File: config.mk
export PLATFORM = asap7
export DESIGN_NAME = uart_rx_flat
export DESIGN_NICKNAME = d
export VERILOG_FILES = /design/src/rtl/uart_pkg.sv /design/src/rtl/uart_rx_if.sv /design/src/rtl/uart_rx_sync2.sv /design/src/rtl/uart_rx.sv /design/src/flat_wrapper.sv
export SDC_FILE = /design/constraint.sdc
export NUM_CORES = 1
export LEC_CHECK = 0
export ABC_CLOCK_PERIOD_IN_PS = 385
export BUFFER_PORTS_ARGS = -buffer_cell BUFx4_ASAP7_75t_R
export CORE_ASPECT_RATIO = 2
export CORE_MARGIN = 1
export CORE_UTILIZATION = 50
export CORNER = TC
export CTS_BUF_LIST = BUFx8_ASAP7_75t_R BUFx16f_ASAP7_75t_R
export CTS_CLUSTER_SIZE = 25
export DETAILED_ROUTE_END_ITERATION = 10
export MAX_ROUTING_LAYER = M5
export PLACE_DENSITY_LB_ADDON = 0.15
export SLEW_MARGIN = 20
export SYNTH_ARGS = -nofsm -noshare
export SYNTH_HDL_FRONTEND = slang
export SYNTH_HIERARCHICAL = 1
export SYNTH_MINIMUM_KEEP_SIZE = 0
export SYNTH_SLANG_ARGS = --single-unit
File: constraint.sdc
# times in ps, capacitances in fF
create_clock -name clk -period 385 [get_ports clk]
set_input_delay 77 -clock clk [delete_from_list [all_inputs] [get_ports clk]]
set_output_delay 77 -clock clk [all_outputs]
set_load 0.5 [all_outputs]
File: src/rtl/uart_pkg.sv
// Shared UART definitions: FSM state encoding and bit-period helpers,
// usable by both the receiver and a matching transmitter.
package uart_pkg;

  typedef enum logic [2:0] {
    IDLE      = 3'd0,
    START     = 3'd1,
    DATA      = 3'd2,
    STOP      = 3'd3,
    READY     = 3'd4,
    WAIT_HIGH = 3'd5
  } uart_state_e;

  // Bit period in clock cycles, truncated.
  function automatic int bit_period(input int clk_hz, input int baud);
    return clk_hz / baud;
  endfunction

  // Counter width able to hold a full bit period.
  function automatic int count_width(input int period);
    return $clog2(period) + 1;
  endfunction

endpackage

File: src/rtl/uart_rx_if.sv
// Receiver-side handshake: serial line and go in, byte and data_ready out.
interface uart_rx_if;
  logic       rx;
  logic       go;
  logic [7:0] data;
  logic       data_ready;

  modport master (output rx, output go, input data, input data_ready);
  modport slave  (input rx, input go, output data, output data_ready);
endinterface

File: src/rtl/uart_rx_sync2.sv
// Two-flop synchronizer for the asynchronous serial line; resets to the
// idle-high level so a reset never looks like a start bit.
module sync2 (
  input  logic clk,
  input  logic rst,
  input  logic d,
  output logic q
);

  logic meta;

  // Shift the async input through two flops.
  always_ff @(posedge clk or posedge rst) begin
    if (rst) begin
      meta <= 1'b1;
      q    <= 1'b1;
    end else begin
      meta <= d;
      q    <= meta;
    end
  end

endmodule

File: src/rtl/uart_rx.sv
// 8N1 UART receiver. Samples each bit at its middle using a down-counter
// that is loaded with half a period on the start edge and a full period
// after that. The finished byte is held with data_ready until go drops.
//
// state     | meaning
// IDLE      | waiting for go=1 and a low line
// START     | timing to mid start bit, rejects glitches
// DATA      | sampling 8 data bits, LSB first
// STOP      | checking the stop bit at its middle
// READY     | byte valid, held until go=0
// WAIT_HIGH | framing error, waiting for the line to return high
module uart_rx
  import uart_pkg::*;
#(
  parameter int ClockFrequencyHz = 20_250_000,
  parameter int BaudRate         = 9600
) (
  input  logic     clk,
  input  logic     rst,
  uart_rx_if.slave bus
);

  localparam int P  = bit_period(ClockFrequencyHz, BaudRate);
  localparam int CW = count_width(P);
  localparam logic [CW-1:0] RELOAD_BIT  = CW'(P);
  localparam logic [CW-1:0] RELOAD_HALF = CW'(P / 2);

  uart_state_e   state;
  logic [CW-1:0] cnt;
  logic [2:0]    bit_idx;
  logic [7:0]    data_r;
  logic          ready_r;
  logic          rs;
  logic          expired;

  sync2 u_sync (
    .clk (clk),
    .rst (rst),
    .d   (bus.rx),
    .q   (rs)
  );

  // The counter is loaded so that its terminal count (1) lands exactly on
  // the sampling cycle; <= guards against ever underflowing.
  assign expired = (cnt <= CW'(1));

  // Receive FSM with registered byte and data_ready.
  always_ff @(posedge clk or posedge rst) begin
    if (rst) begin
      state   <= IDLE;
      cnt     <= '0;
      bit_idx <= '0;
      data_r  <= '0;
      ready_r <= 1'b0;
    end else begin
      case (state)
        IDLE: begin
          if (bus.go && !rs) begin
            cnt   <= RELOAD_HALF;
            state <= START;
          end
        end
        START: begin
          if (!bus.go) begin
            state <= IDLE;
          end else if (expired) begin
            if (!rs) begin
              cnt     <= RELOAD_BIT;
              bit_idx <= '0;
              state   <= DATA;
            end else begin
              state <= IDLE;
            end
          end else begin
            cnt <= cnt - CW'(1);
          end
        end
        DATA: begin
          if (!bus.go) begin
            state <= IDLE;
          end else if (expired) begin
            data_r[bit_idx] <= rs;
            cnt             <= RELOAD_BIT;
            if (bit_idx == 3'd7) begin
              state <= STOP;
            end else begin
              bit_idx <= bit_idx + 3'd1;
            end
          end else begin
            cnt <= cnt - CW'(1);
          end
        end
        STOP: begin
          if (!bus.go) begin
            state <= IDLE;
          end else if (expired) begin
            if (rs) begin
              ready_r <= 1'b1;
              state   <= READY;
            end else begin
              state <= WAIT_HIGH;
            end
          end else begin
            cnt <= cnt - CW'(1);
          end
        end
        READY: begin
          if (!bus.go) begin
            ready_r <= 1'b0;
            state   <= IDLE;
          end
        end
        WAIT_HIGH: begin
          if (rs) begin
            state <= IDLE;
          end
        end
        default: state <= IDLE;
      endcase
    end
  end

  assign bus.data       = data_r;
  assign bus.data_ready = ready_r;

endmodule

File: src/flat_wrapper.sv
// flat-port wrapper written by rule: the top's interface ports become plain ports
module uart_rx_flat import uart_pkg::*;
#(
  parameter int ClockFrequencyHz = 20_250_000,
  parameter int BaudRate         = 9600
)
  (clk, rst, bus_rx, bus_go, bus_data, bus_data_ready);
  uart_rx_if bus_i ();
  input  logic clk;
  input  logic rst;
  input wire logic [$bits(bus_i.rx)-1:0] bus_rx;
  input wire logic [$bits(bus_i.go)-1:0] bus_go;
  output wire logic [$bits(bus_i.data)-1:0] bus_data;
  output wire logic [$bits(bus_i.data_ready)-1:0] bus_data_ready;
  assign bus_i.rx = bus_rx;
  assign bus_i.go = bus_go;
  assign bus_data = bus_i.data;
  assign bus_data_ready = bus_i.data_ready;
  uart_rx #(.ClockFrequencyHz(ClockFrequencyHz), .BaudRate(BaudRate)) u_core (.clk(clk), .rst(rst), .bus(bus_i));
endmodule
After elaboration in Yosys (flattened, before gate mapping)
Index checks and enable logic that the tools add are counted.
- reductions and logical operators: 12
- order comparisons: 3
- muxes and demuxes: 37
- add/sub/neg operators: 2
- equal/unequal tests: 24
- operator list (cell ; number):
    13-bit 2-to-1 mux ; 8
    13-bit case mux with 4 select lines ; 1
    3-bit 2-to-1 mux ; 16
    7-bit AND reduction ; 3
    2-bit inequality test (second input constant) ; 9
    3-bit case mux with 6 select lines ; 1
    13-bit by 1-bit <= comparator with 1-bit output (second input constant) ; 1
    13-bit by 1-bit subtractor with 13-bit output (second input constant) ; 1
    3-bit by 2-bit inequality test with 1-bit output (second input constant) ; 4
    3-bit equality test (second input constant) ; 3
    8-bit bitwise mux ; 1
    2-bit by 1-bit inequality test with 1-bit output (second input constant) ; 4
    3-bit by 2-bit equality test with 1-bit output (second input constant) ; 2
    1-bit 2-to-1 mux ; 6
    3-bit case mux with 2 select lines ; 1
    5-bit AND reduction ; 1
    3-bit by 4-bit < comparator with 1-bit output (second input constant) ; 1
    2-bit nonzero test ; 2
    4-bit nonzero test ; 1
    3-bit by 1-bit adder with 3-bit output (second input constant) ; 1
    1-bit demux with 3-bit select ; 1
    3-bit by 1-bit equality test with 1-bit output (second input constant) ; 1
    3-bit by 1-bit >= comparator with 1-bit output (second input constant) ; 1
    3-bit zero test ; 1
    6 further kinds ; 7
- output and inout port bits: 9
- register bits: 30
- input port bits: 4

Depth between registers and ports, before layout
Gate-level depths: netlist of the first run.
- depth in word-level cells: 5
- depth in mapped cells: 7

Cells and area by module
Netlist of the first run, hierarchy kept.
- modules (own cells, without submodules) (module ; times used ; cells each ; area each (um2) ; seq. area each (um2)):
    uart_rx ; 1 ; 213 ; 29.277 ; 10.614
    sync2 ; 1 ; 6 ; 1.021 ; 0.758

Least setup slack after synthesis of the first run
Ideal clock, no wire load.
- path type: flip-flop to flip-flop
- start: register u_core.cnt[1]
- end: register u_core.cnt[1]
- clock period less this slack: 266.4 ps
- arrival: 239.9 ps
- buffers on the path: 2
- setup slack: 118.6 ps
- setup time: 26.5 ps
- stages on the path, launching flop included: 8
- required time: 358.5 ps
- cells stage by stage: DFFASRHQNx1 -> AND4x1 -> BUFx6f -> NAND2x1 -> OA31x2 -> BUFx6f -> OA21x2 -> OAI22x1
- longest elaborated chain between the ends: 4
- ends and longest elaborated chain (what ; line ; RTL):
    from (decl) ; uart_rx.sv:29 ; logic [CW-1:0] cnt;
    from (signal assigned) ; uart_rx.sv:75 ; cnt <= cnt - CW'(1);
    from (signal assigned) ; uart_rx.sv:90 ; cnt <= cnt - CW'(1);
    from (signal assigned) ; uart_rx.sv:104 ; cnt <= cnt - CW'(1);
    13-bit by 1-bit subtractor with 13-bit output / 13-bit by 1-bit <= comparator with 1-bit output (equally long branches) ; n/a ;
    13-bit 2-to-1 mux (on tied branches) ; uart_rx.sv:96, uart_rx.sv:66, uart_rx.sv:81 ;
    13-bit 2-to-1 mux (on tied branches) ; uart_rx.sv:94, uart_rx.sv:64, uart_rx.sv:79 ;
    13-bit case mux with 4 select lines ; uart_rx.sv:56 ; case (state)
Parallel ways exist; a longest one is shown, timed or not. The select of a mux whose other input is x is not followed.
A chain may end at the register's enable or synchronous reset.

Final worst setup path of the first run
- start: register u_core.state[2]
- end: register u_core.data_r[1] (netlist: u_core/bus.data[1])
- longest elaborated chain between the ends: 2
- ends and longest elaborated chain (what ; line ; RTL):
    from (decl) ; uart_rx.sv:28 ; uart_state_e state;
    from (signal assigned) ; uart_rx.sv:50 ; state <= IDLE;
    from (signal assigned) ; uart_rx.sv:60 ; state <= START;
    from (signal assigned) ; uart_rx.sv:65 ; state <= IDLE;
    3-bit by 2-bit equality test with 1-bit output ; uart_rx.sv:56 ;
    3-bit AND reduction (no source line) ; n/a ;
    to (signal, indexed assignment) ; uart_rx.sv:82 ; data_r[bit_idx] <= rs;
    to (decl) ; uart_rx.sv:31 ; logic [7:0] data_r;
Every way passes these cells.

==> results of run 1 <==
[routing by layer]
layer | up-vias | part of all wire | wire length (um) | GRT usage
M1 | 822 | - | - | -
M2 | 1221 | 0.32 | 178 | 0.122
M3 | 93 | 0.61 | 336 | 0.185
M4 | 14 | 0.049 | 27 | 0.0192
M5 | 0 | 0.023 | 13 | 0.0289
M6 | 0 | 0 | 0 | -
M7 | - | 0 | 0 | -
[critical path: stages (launching register included)]
cell and delay (ps):
DFFASRHQNx1 104, NAND2x1 49, NOR2x1 42, AND5x2 58, NAND2x1 19, OA21x2 23
[state kept, by name, summed over array words and instances, names as in the netlist]
name                   flops
u_core/bit_idx             3
u_core/u_sync/meta         1
u_core/u_sync/q            1
u_core/bus.data            8
u_core/state               3
u_core/bus.data_ready      1
u_core/cnt                13
[power groups by stage]
stage / Combinational [mW] / Clock (mW) / Sequential (mW)
2_1_floorplan: 0.162 / 0 / 0.0954
3_3_place_gp: 0.154 / 0 / 0.107
3_5_place_dp: 0.154 / 0 / 0.107
4_1_cts: 0.155 / 0.0780 / 0.106
5_1_grt: 0.162 / 0.0799 / 0.108
6_report: 0.156 / 0.0762 / 0.106
[cell families (layout without fill, tap and decap cells)]
kind of cell    count (synthesis)  after routing  synth area share
compound gates                 73             73             0.284
xor+xnor                        1              1           0.00529
buf+inv                        40             52            0.0847
flops                          30             30             0.375
other cells                     2             30           0.00289
simple gates                   73             73             0.247
[cell type report]
class / count / area, um2 / area share
repair buffers: 14 / 1.52 / 0.0430
well taps: 80 / 2.33 / 0.0662
clock inverters: 2 / 0.0875 / 0.00248
clock buffers: 5 / 0.875 / 0.0248
multi-input cells: 147 / 16.3 / 0.462
inverters: 31 / 1.47 / 0.0418
flip-flops and latches: 30 / 11.4 / 0.323
tie cells: 30 / 1.31 / 0.0372
[through the flow]
| step | util | instances |
|---|---|---|
| final | 0.598 | 339 |
| after CTS | 0.593 | 337 |
| after global routing | 0.598 | 339 |
| after global placement | 0.577 | 330 |
| after floorplan | - | 247 |
| after detailed placement | 0.577 | 330 |
[synthesized netlist by cell type (2+ instances only)]
cell type	number
DFFASRHQNx1	30
INVx1	26
AO21x1	23
NAND2x1	18
OA21x2	15
AOI21x1	9
OR3x1	9
AND3x1	8
AND4x1	8
AND2x2	7
NOR2x1	7
AND5x1	5
OA31x2	5
OAI21x1	5
BUFx6f	4
AND4x2	3
AO21x2	3
INVx3	3
OAI22x1	3
AND5x2	2
AO22x2	2
AO31x2	2
AO32x1	2
BUFx2	2
INVx2	2
NAND2x2	2
OA211x2	2
TIEHIx1	2
[path summary, 6_finish.rpt]
path	endpoint	from	depth (start not counted)
min in group clk	u_core/u_sync/meta	bus_rx	1
min	u_core/u_sync/q	rst	2
max	u_core/bus.data[1]	u_core/state[2]	5
min reg2reg	u_core/u_sync/q	u_core/u_sync/meta	1
max in group asynchronous	u_core/cnt[8]	rst	3
max reg2reg	u_core/bus.data[1]	u_core/state[2]	5
==> metrics.md, run 1 <==
| Metric | Value |
|---|---|
| Outcome | complete, no violations |
| Total track usage | 0.0967 |
| Row cnt | 40 |
| Setup repair bufs after CTS | 0 |
| Clock slew at reported path FFs | 13 ps |
| RSZ-0062 raised after global routing | false |
| Largest cells by area after synthesis | DFFASRHQNx1 38%, AO21x1 6.6%, NAND2x1 5.2% |
| Port Buffer Count | 12 |
| # diodes | 0 |
| Synth warn | 34 |
| Horiz. Die Dim | 7.50 um |
| Initial Util | 0.514 |
| CTS Buf Count | 5 |
| Final WL | 555 um |
| Max frequency | 3160 MHz |
| Top cell type's share of synthesized area | 0.375 |
| Post-synthesis cell type count | 38 |
| Clk sinks | 30 |
| PnR worst setup slack | 68.4 ps |
| Max-Cap Viols | 0 |
| Pre-CTS WS | 75.2 ps |
| Minimum clock period | 317 ps |
| Relative slew margins | 0.627 |
| Clk_skew | 1.67 ps |
| Seq pwr share | 0.313 |
| Core region area | 58.9 um2 |
| Power consumption | 0.338 mW |
| Slew Viols, Final | 0 |
| Most common flop cell mapped by yosys | DFFASRHQNx1 |
| FF+latch count, synth | 30 |
| Die outline area | 97.6 um2 |
| Sw Share | 0.419 |
| CTS Root Cell | BUFx8 |
| Clk buf depth | 2 |
| Largest net degree at the start of global routing | 29 |
| DR vias | 2,150 |
| Pwr Density | 9600 nW/um2 |
| Setup CP Type | reg -> reg |
| Worst skew pair latency | 46 ps |
| HPWL Detailed | 422 um |
| Global route overflow | 0 |
| Synth Area per Inst | 0.138 um2 |
| Die Ht | 13.0 um |
| Peak supply drop | 5.64 mV |
| Mapped cell area | 30.3 um2 |
| Setup-failing EPs final | 0 |
| Cells after Synth | 219 |
| CTS tree | done |
| DRC viols | 0 |
| Comb pwr share | 0.462 |
| Total negative slack | 0 ps |
| Leak Pwr | 24.8 nW |
| Largest area contributor in the netlist | DFFASRHQNx1 |
| DP Area | 34.0 um2 |
| Share of cells above drive strength 1 | 0.274 |
| Worst-path fanout max | 14 |
| Placer Congestion | 0.564 |
| Worst EP required | 414 ps |
| Commonest cells after routing, fill and taps aside | 30 x DFFASRHQNx1, 30 x TIEHIx1, 28 x INVx1 |
| Nets | 263 |
| Iteration-0 DRC count of the detailed router | 31 |
| Hold_buf cts | 0 |
| Ys async rst share | 1.00 |
| CTS HTree Levels | 2 |
| Seq/Total Area, Yosys | 0.375 |
| Worst setup EP type | flop |
| DR WL/cell | 1.64 um |
| Area delta synth->final | 16.3% |
| Switch Pwr | 0.142 mW |
| Fin crit share | 0.822 |
| Actual slew at the worst max-slew pin | 119 ps |
| Final Cell Area | 35.2 um2 |
| Startpoint types | flop |
| Fin. Hold Viols | 0 |
| Fill cell count | 343 |
| Data arrival, critical path | 346 ps |
| Clock share of power | 0.225 |
| ANT nets after route | 0 |
| Io pins | 13 |
| P_int | 0.197 mW |
| First-pass GRT wire length | 919 um |
| Post_cts resized | 0 |
| Tightest Hold Check Type | in -> async |
| Via-per-instance ratio | 6.34 |
| Reg2reg setup slack | 68 ps |
| Router iterations before antenna repair | 4 |
| Vias in the first global route | 2,025 |
| Worst hold slack | 34.0 ps |
Note: power is estimated with default switching activity, not from simulation.
==> run 2, diff against run 1 <==
ABC_AREA = 1   (was not set)
ABC_CLOCK_PERIOD_IN_PS = 284   (was 385)
clock period = 284 ps   (was 385 ps; I/O delays follow)
==> run 2 against run 1 <==
Wire length increased by 18%. Sequential share of layout area is 6.5 points lower. Clock power up 56%. Die area increased by 13%. Worst hold slack worse by 21 ps. Clock-buffer cell count up 1. Setup slack lost 60 ps. First-iteration DRC count grew 32%. Clock skew hardly changed.
==> metrics.md, run 2 <==
| Metric | Value |
|---|---|
| Outcome | complete, no violations (unchanged) |
| Hold_buf cts | 0 (unchanged) |
| Largest area contributor in the netlist | DFFASRHQNx1 (unchanged) |
| Via-per-instance ratio | 5.53 (was 6.34) |
| Total track usage | 0.107 (was 0.0967) |
| Port Buffer Count | 12 (unchanged) |
| Die Ht | 13.9 um (was 13.0 um) |
| Register area | 11.4 um2 (unchanged) |
| Data arrival, critical path | 305 ps (was 346 ps) |
| Vias in the first global route | 2,515 (was 2,025) |
| Simple-Gate Fraction of Synth Area | 0.335 (was 0.247) |
| Share of cells above drive strength 1 | 0.262 (was 0.274) |
| Horiz. Die Dim | 7.93 um (was 7.50 um) |
| Ys async rst share | 1.00 (unchanged) |
| Synth Area per Inst | 0.125 um2 (was 0.138 um2) |
| XOR/XNOR share of the synthesized area | 0.0274 (was 0.00529) |
| Die outline area | 110 um2 (was 97.6 um2) |
| Power consumption | 0.768 mW (was 0.338 mW) |
| Multi-input combinational cell area | 21.1 um2 (was 16.3 um2) |
| Most frequent cells after synthesis | 49 x OAI21x1, 42 x INVx1, 42 x NAND2x1 (was 30 x DFFASRHQNx1, 26 x INVx1, 23 x AO21x1) |
| Clock slew at reported path FFs | 13 ps (about the same) |
| Post-Place Cells | 437 (was 330) |
| Worst-path fanout max | 9 (was 14) |
| CTS Buf Count | 5 (unchanged) |
| DR vias | 2,462 (was 2,150) |
| Clk sinks | 30 (unchanged) |
| Max frequency | 3620 MHz (was 3160 MHz) |
| Io pins | 13 (unchanged) |
| Mapped cell area | 35.2 um2 (was 30.3 um2) |
| Startpoint types | flop (unchanged) |
| DP Area | 42.7 um2 (was 34.0 um2) |
| Pwr Density | 17,400 nW/um2 (was 9600 nW/um2) |
| CTS HTree Levels | 2 (unchanged) |
| CTS tree | done (unchanged) |
| Tightest Hold Check Type | in -> async (unchanged) |
| Adder-Cell Fraction of Synth Area | 0 (unchanged) |
| Fill cell count | 405 (was 343) |
| FF+latch count, synth | 30 (unchanged) |
| ANT nets after route | 0 (unchanged) |
| Setup-failing EPs final | 0 (unchanged) |
| Synth warn | 34 (unchanged) |
| Post-route insts no fill | 445 (was 339) |
| DRC viols | 0 (unchanged) |
| Worst skew pair latency | 47 ps (was 46 ps) |
| Initial Util | 0.514 (about the same) |
| Top-count cell post-synth | OAI21x1 (was DFFASRHQNx1) |
| Largest net degree at the start of global routing | 29 (unchanged) |
| Largest register FFs | 13 (unchanged) |
| Most common flop cell mapped by yosys | DFFASRHQNx1 (unchanged) |
| # diodes | 0 (unchanged) |
| First-pass GRT wire length | 1.12 mm (was 919 um) |
| Clk_skew | 1.66 ps (was 1.67 ps) |
| Most common cell after layout, fill and taps aside | OAI21x1 |
| Final Cell Area | 44.1 um2 (was 35.2 um2) |
| Post-synthesis cell type count | 29 (was 38) |
| Main combinational cell family by area after synthesis | simple AND/OR/NAND/NOR gates (was compound AO/OA/AOI/OAI gates) |
| Router iterations before antenna repair | 2 (was 4) |
| HPWL Detailed | 535 um (was 422 um) |
| Iteration-0 DRC count of the detailed router | 41 (was 31) |
| Seq/Total Area, Yosys | 0.324 (was 0.375) |
| Cells after Synth | 282 (was 219) |
| Slew Viols, Final | 0 (unchanged) |
| Final WL | 655 um (was 555 um) |
| Worst EP required | 313 ps (was 414 ps) |
| Largest cells by area after synthesis | DFFASRHQNx1 32%, OAI21x1 16%, NAND2x1 10% (was DFFASRHQNx1 38%, AO21x1 6.6%, NAND2x1 5.2%) |
| Worst setup EP type | flop (unchanged) |
| Compound-Gate Fraction of Synth Area | 0.232 (was 0.284) |
| Minimum clock period | 276 ps (was 317 ps) |
| Area delta synth->final | 25.3% (was 16.3%) |
| Pre-CTS WS | 3.60 ps (was 75.2 ps) |
| Actual slew at the worst max-slew pin | 88.7 ps (was 119 ps) |
| Row cnt | 43 (was 40) |
| Commonest cells after routing, fill and taps aside | 49 x OAI21x1, 42 x INVx1, 41 x NAND2x1 (was 30 x DFFASRHQNx1, 30 x TIEHIx1, 28 x INVx1) |
| Fin crit share | 0.972 (was 0.822) |
| Top cell type's share of synthesized area | 0.324 (was 0.375) |
| Top reg by flops | u_core/cnt (unchanged) |
| Global route overflow | 0 (unchanged) |
| RSZ-0062 raised after global routing | true (was false) |
| Max-Cap Viols | 0 (unchanged) |
| Leak Pwr | 34.6 nW (was 24.8 nW) |
| Setup CP Type | reg -> reg (unchanged) |
| PnR worst setup slack | 7.96 ps (was 68.4 ps) |
| Peak supply drop | 15.4 mV (was 5.64 mV) |
| Fin. Hold Viols | 0 (unchanged) |
| Clk buf depth | 2 (unchanged) |
| Nets | 363 (was 263) |
| Relative slew margins | 0.723 (was 0.627) |
| Worst hold slack | 13.2 ps (was 34.0 ps) |
| CTS Root Cell | BUFx8 (unchanged) |
| Placer Congestion | 0.560 (was 0.564) |
| DR WL/cell | 1.47 um (was 1.64 um) |
| Core region area | 68.3 um2 (was 58.9 um2) |
==> run 2: cell types whose count changed in the layout (fill, tap and decap cells not counted), moves of 5 or more <==
cell / before / now
AND4x1: 8 / 0
AND5x1: 5 / 0
AO21x1: 23 / 6
BUFx3: 0 / 35
INVx1: 28 / 42
NAND2x1: 18 / 41
NAND3x1: 1 / 10
NOR2x1: 7 / 26
NOR2x2: 0 / 6
OA21x2: 15 / 4
OA31x2: 5 / 0
OAI21x1: 5 / 49
==> run 2: layout make-up <==
| class | instances | share of cell area |
|---|---|---|
| Multi-Input combinational cell | 196 | 0.478 |
| Sequential cell | 30 | 0.258 |
| Timing Repair Buffer | 48 | 0.101 |
| Tap cell | 86 | 0.0569 |
| Inverter | 48 | 0.0513 |
| Tie cell | 30 | 0.0298 |
| Clock buffer | 6 | 0.0238 |
| Clock inverter | 1 | 0.00165 |
==> run 2: per-layer routing <==
metal / track usage / wire (um) / vias to the layer above
M5: 0.0272 / 16 / 0
M7: - / 0 / -
M6: - / 0 / 0
M2: 0.140 / 194 / 1358
M4: 0.0157 / 28 / 14
M3: 0.204 / 415 / 73
M1: - / - / 1017
==> run 2: cells by family after synthesis <==
| family | after synthesis |
|---|---|
| simple gates | 119 |
| buf+inv | 54 |
| flops | 30 |
| compound gates | 71 |
| xor+xnor | 6 |
| other cells | 2 |
==> run 2: final timing paths <==
| kind | startpoint | end | slack [ps] | depth (start not counted) |
|---|---|---|---|---|
| min in group clk | bus_rx | u_core/u_sync/meta | 19 | 1 |
| min reg2reg | u_core/u_sync/meta | u_core/u_sync/q | 51 | 1 |
| min | rst | u_core/u_sync/q | 13 | 2 |
| max in group asynchronous | rst | u_core/cnt[0] | 205 | 3 |
| max reg2reg | u_core/cnt[7] | u_core/cnt[12] | 8 | 8 |
| max | u_core/cnt[7] | u_core/cnt[12] | 8 | 8 |
==> run 2: timing repair <==
action                                  CTS  global route
endpoints found under the setup margin    0             9
setup buffers                             0             1
endpoints found under the hold margin     0             0
gates resized for setup                   0             2
==> run 2: where the power goes <==
group	switching [mW]	internal (mW)
logic	0.287	0.202
clock network	0.0463	0.0728
registers	0.0298	0.130
total	0.363	0.405
==> run 2: per-stage QoR <==
step | TNS (ps) | util
2_1_floorplan | 0 | -
3_3_place_gp | 0 | 0.625
3_5_place_dp | 0 | 0.625
4_1_cts | 0 | 0.642
5_1_grt | -6.66 | 0.645
6_report | 0 | 0.645
==> run 2: worst max-delay path, stage by stage (launching register included) <==
cell and delay (ps):
DFFASRHQNx1 65, NAND2x1 33, NOR2x1 22, AND2x2 27, NAND2x2 17, AOI21x1 21, NOR2x2 28, INVx4 23
OAI21x1 18
==> run 3, diff against run 2 <==
CORE_MARGIN = not set   (was 1)
SETUP_SLACK_MARGIN = 40.0   (was not set)
==> run 3 against run 2 <==
First-iteration DRC count down 17%. Non-clock buffer count up 4. Worst hold slack worse by 0.62 ps. Final cell count up 1.3%. Register-to-register slack about the same. Cell area up 3.7%. Sequential power about the same. Wire length up 4.1%. Critical endpoint is now u_core/bus.data[4]. Largest cell class unchanged. Highest routed layer unchanged.
==> metrics.md, run 3 (synthesized netlist as in run 2, its figures left out) <==
| Metric | Value |
|---|---|
| Placer Congestion | 0.527 (was 0.560) |
| Cell mode on critical path | NAND2x1 |
| Worst hold slack | 12.6 ps (was 13.2 ps) |
| Final WL | 682 um (was 655 um) |
| Row cnt | 43 (unchanged) |
| CP max stage delay | 79 ps (was 65 ps) |
| Core region area | 68.3 um2 (unchanged) |
| Setup-failing EPs final | 0 (unchanged) |
| Die outline area | 110 um2 (unchanged) |
| Max-Cap Viols | 0 (unchanged) |
| DR WL/cell | 1.51 um (was 1.47 um) |
| RSZ-0062 raised after global routing | true (unchanged) |
| Largest net degree at the start of global routing | 29 (unchanged) |
| CTS HTree Levels | 2 (unchanged) |
| HPWL Detailed | 550 um (was 535 um) |
| Clock slew at reported path FFs | 15 ps (was 13 ps) |
| Top sig layer | M5 (unchanged) |
| Leak Pwr | 37.4 nW (was 34.6 nW) |
| Crit path cell chain | AND3x2 -> AND2x2 -> INVx1 -> AOI21x1 -> NAND2x1 -> OAI21x1 -> NAND2x1 (was NAND2x1 -> NOR2x1 -> AND2x2 -> NAND2x2 -> AOI21x1 -> NOR2x2 -> INVx4 -> OAI21x1) |
| Area delta synth->final | 30.0% (was 25.3%) |
| Worst EP required | 313 ps (about the same) |
| Top reg by flops | u_core/cnt (unchanged) |
| Max frequency | 3630 MHz (was 3620 MHz) |
| Peak supply drop | 17.6 mV (was 15.4 mV) |
| ANT nets after route | 0 (unchanged) |
| # diodes | 0 (unchanged) |
| Io pins | 13 (unchanged) |
| Share of cells above drive strength 1 | 0.321 (was 0.262) |
| CTS tree | done (unchanged) |
| Horiz. Die Dim | 7.93 um (unchanged) |
| Slew Viols, Final | 0 (unchanged) |
| Iteration-0 DRC count of the detailed router | 34 (was 41) |
| Data arrival, critical path | 305 ps (about the same) |
| Worst-path fanout max | 5 (was 9) |
| Fin. Hold Viols | 0 (unchanged) |
| Final Util | 0.669 (was 0.645) |
| Startpoint types | flop (unchanged) |
| Outcome | complete, no violations (unchanged) |
| CTS Root Cell | BUFx8 (unchanged) |
| Worst skew pair latency | 47 ps (about the same) |
| Relative slew margins | 0.727 (was 0.723) |
| Fin crit share | 0.970 (was 0.972) |
| M3 Wirelength | 449 um (was 415 um) |
| Pwr Density | 18,100 nW/um2 (was 17,400 nW/um2) |
| DRC viols | 0 (unchanged) |
| Minimum clock period | 275 ps (was 276 ps) |
| Slowest cell on the critical path | DFFASRHQNx1 (unchanged) |
| CTS Buf Count | 5 (unchanged) |
| Setup CP Type | reg -> reg (unchanged) |
| Power consumption | 0.827 mW (was 0.768 mW) |
| Hold_buf cts | 0 (unchanged) |
| Clk buf depth | 2 (unchanged) |
| Die Ht | 13.9 um (unchanged) |
| Clk sinks | 30 (unchanged) |
| Vias in the first global route | 2,546 (was 2,515) |
| Tightest Hold Check Type | in -> async (unchanged) |
| Port Buffer Count | 12 (unchanged) |
| Total track usage | 0.109 (was 0.107) |
| Largest register FFs | 13 (unchanged) |
| Clk_skew | 2.11 ps (was 1.66 ps) |
| Via-per-instance ratio | 5.48 (was 5.53) |
| WL M4 | 16 um (was 28 um) |
| M2 Wirelength | 199 um (was 194 um) |
| Total negative slack | 0 ps (unchanged) |
| Actual slew at the worst max-slew pin | 87.3 ps (was 88.7 ps) |
| Most common cell after layout, fill and taps aside | OAI21x1 (unchanged) |
| Router iterations before antenna repair | 2 (unchanged) |
| First-pass GRT wire length | 1.14 mm (was 1.12 mm) |
| DR vias | 2,473 (was 2,462) |
| Global route overflow | 0 (unchanged) |
| Initial Util | 0.514 (unchanged) |
| Commonest cells after routing, fill and taps aside | 49 x OAI21x1, 36 x INVx1, 34 x NAND2x1 (was 49 x OAI21x1, 42 x INVx1, 41 x NAND2x1) |
| Nets | 368 (was 363) |
| Worst setup EP type | flop (unchanged) |
[run 3: area by class of cell]
class / instances / area [um2]
clock buffer: 6 / 1.05
multi-input combinational: 196 / 21.8
timing repair inverter: 1 / 0.0729
inverter: 48 / 2.35
tap: 86 / 2.51
timing repair buffer: 52 / 5.10
tie: 30 / 1.31
fill: 383 / 22.6
sequential: 30 / 11.4
clock inverter: 2 / 0.146
[run 3: final timing paths]
path                                 endpoint  slack, ps          startpoint  depth (start not counted)
min in group clk           u_core/u_sync/meta         18              bus_rx                          1
max                        u_core/bus.data[4]          9     u_core/state[0]                          7
min                           u_core/u_sync/q         13                 rst                          2
max reg2reg                u_core/bus.data[4]          9     u_core/state[0]                          7
min reg2reg                   u_core/u_sync/q         50  u_core/u_sync/meta                          1
max in group asynchronous     u_core/state[2]        207                 rst                          3
[run 3: metal layers]
metal  vias up  GRT usage
M1        1027          -
M2        1383      0.139
M3          49      0.211
M4          14     0.0161
M5           0     0.0284
M6           0          -
M7           -          -
[run 3: repair_timing]
item,CTS,global route
pin swaps,15,18
gates cloned,0,1
resized for setup,6,6
setup buffers,10,2
setup endpoints to repair,28,28
[run 3: report_power, final]
part / total, mW / internal (mW) / leakage [nW] / switching, mW
Clock: 0.124 / 0.0741 / 1.59 / 0.0502
Combinational: 0.544 / 0.230 / 31.2 / 0.314
Sequential: 0.159 / 0.130 / 4.65 / 0.0285
Total: 0.827 / 0.434 / 37.4 / 0.393
[run 3: stage by stage]
step	setup slack [ps]	instance area, um2	cells
after detailed placement	1.52	42.6	430
final	8.56	45.7	451
after global routing	-0.791	45.7	451
after global placement	-0.716	42.6	430
after CTS	11.2	45.1	448
after floorplan	10.5	36.8	310
[run 3: worst max-delay path, delay by kind of cell, from the launching register on]
kind                   cells  cell delay, ps
AOI/OAI and AO/OA          2              41
DFF                        1              79
buffers and inverters      1              23
and+or+nand+nor            4             112
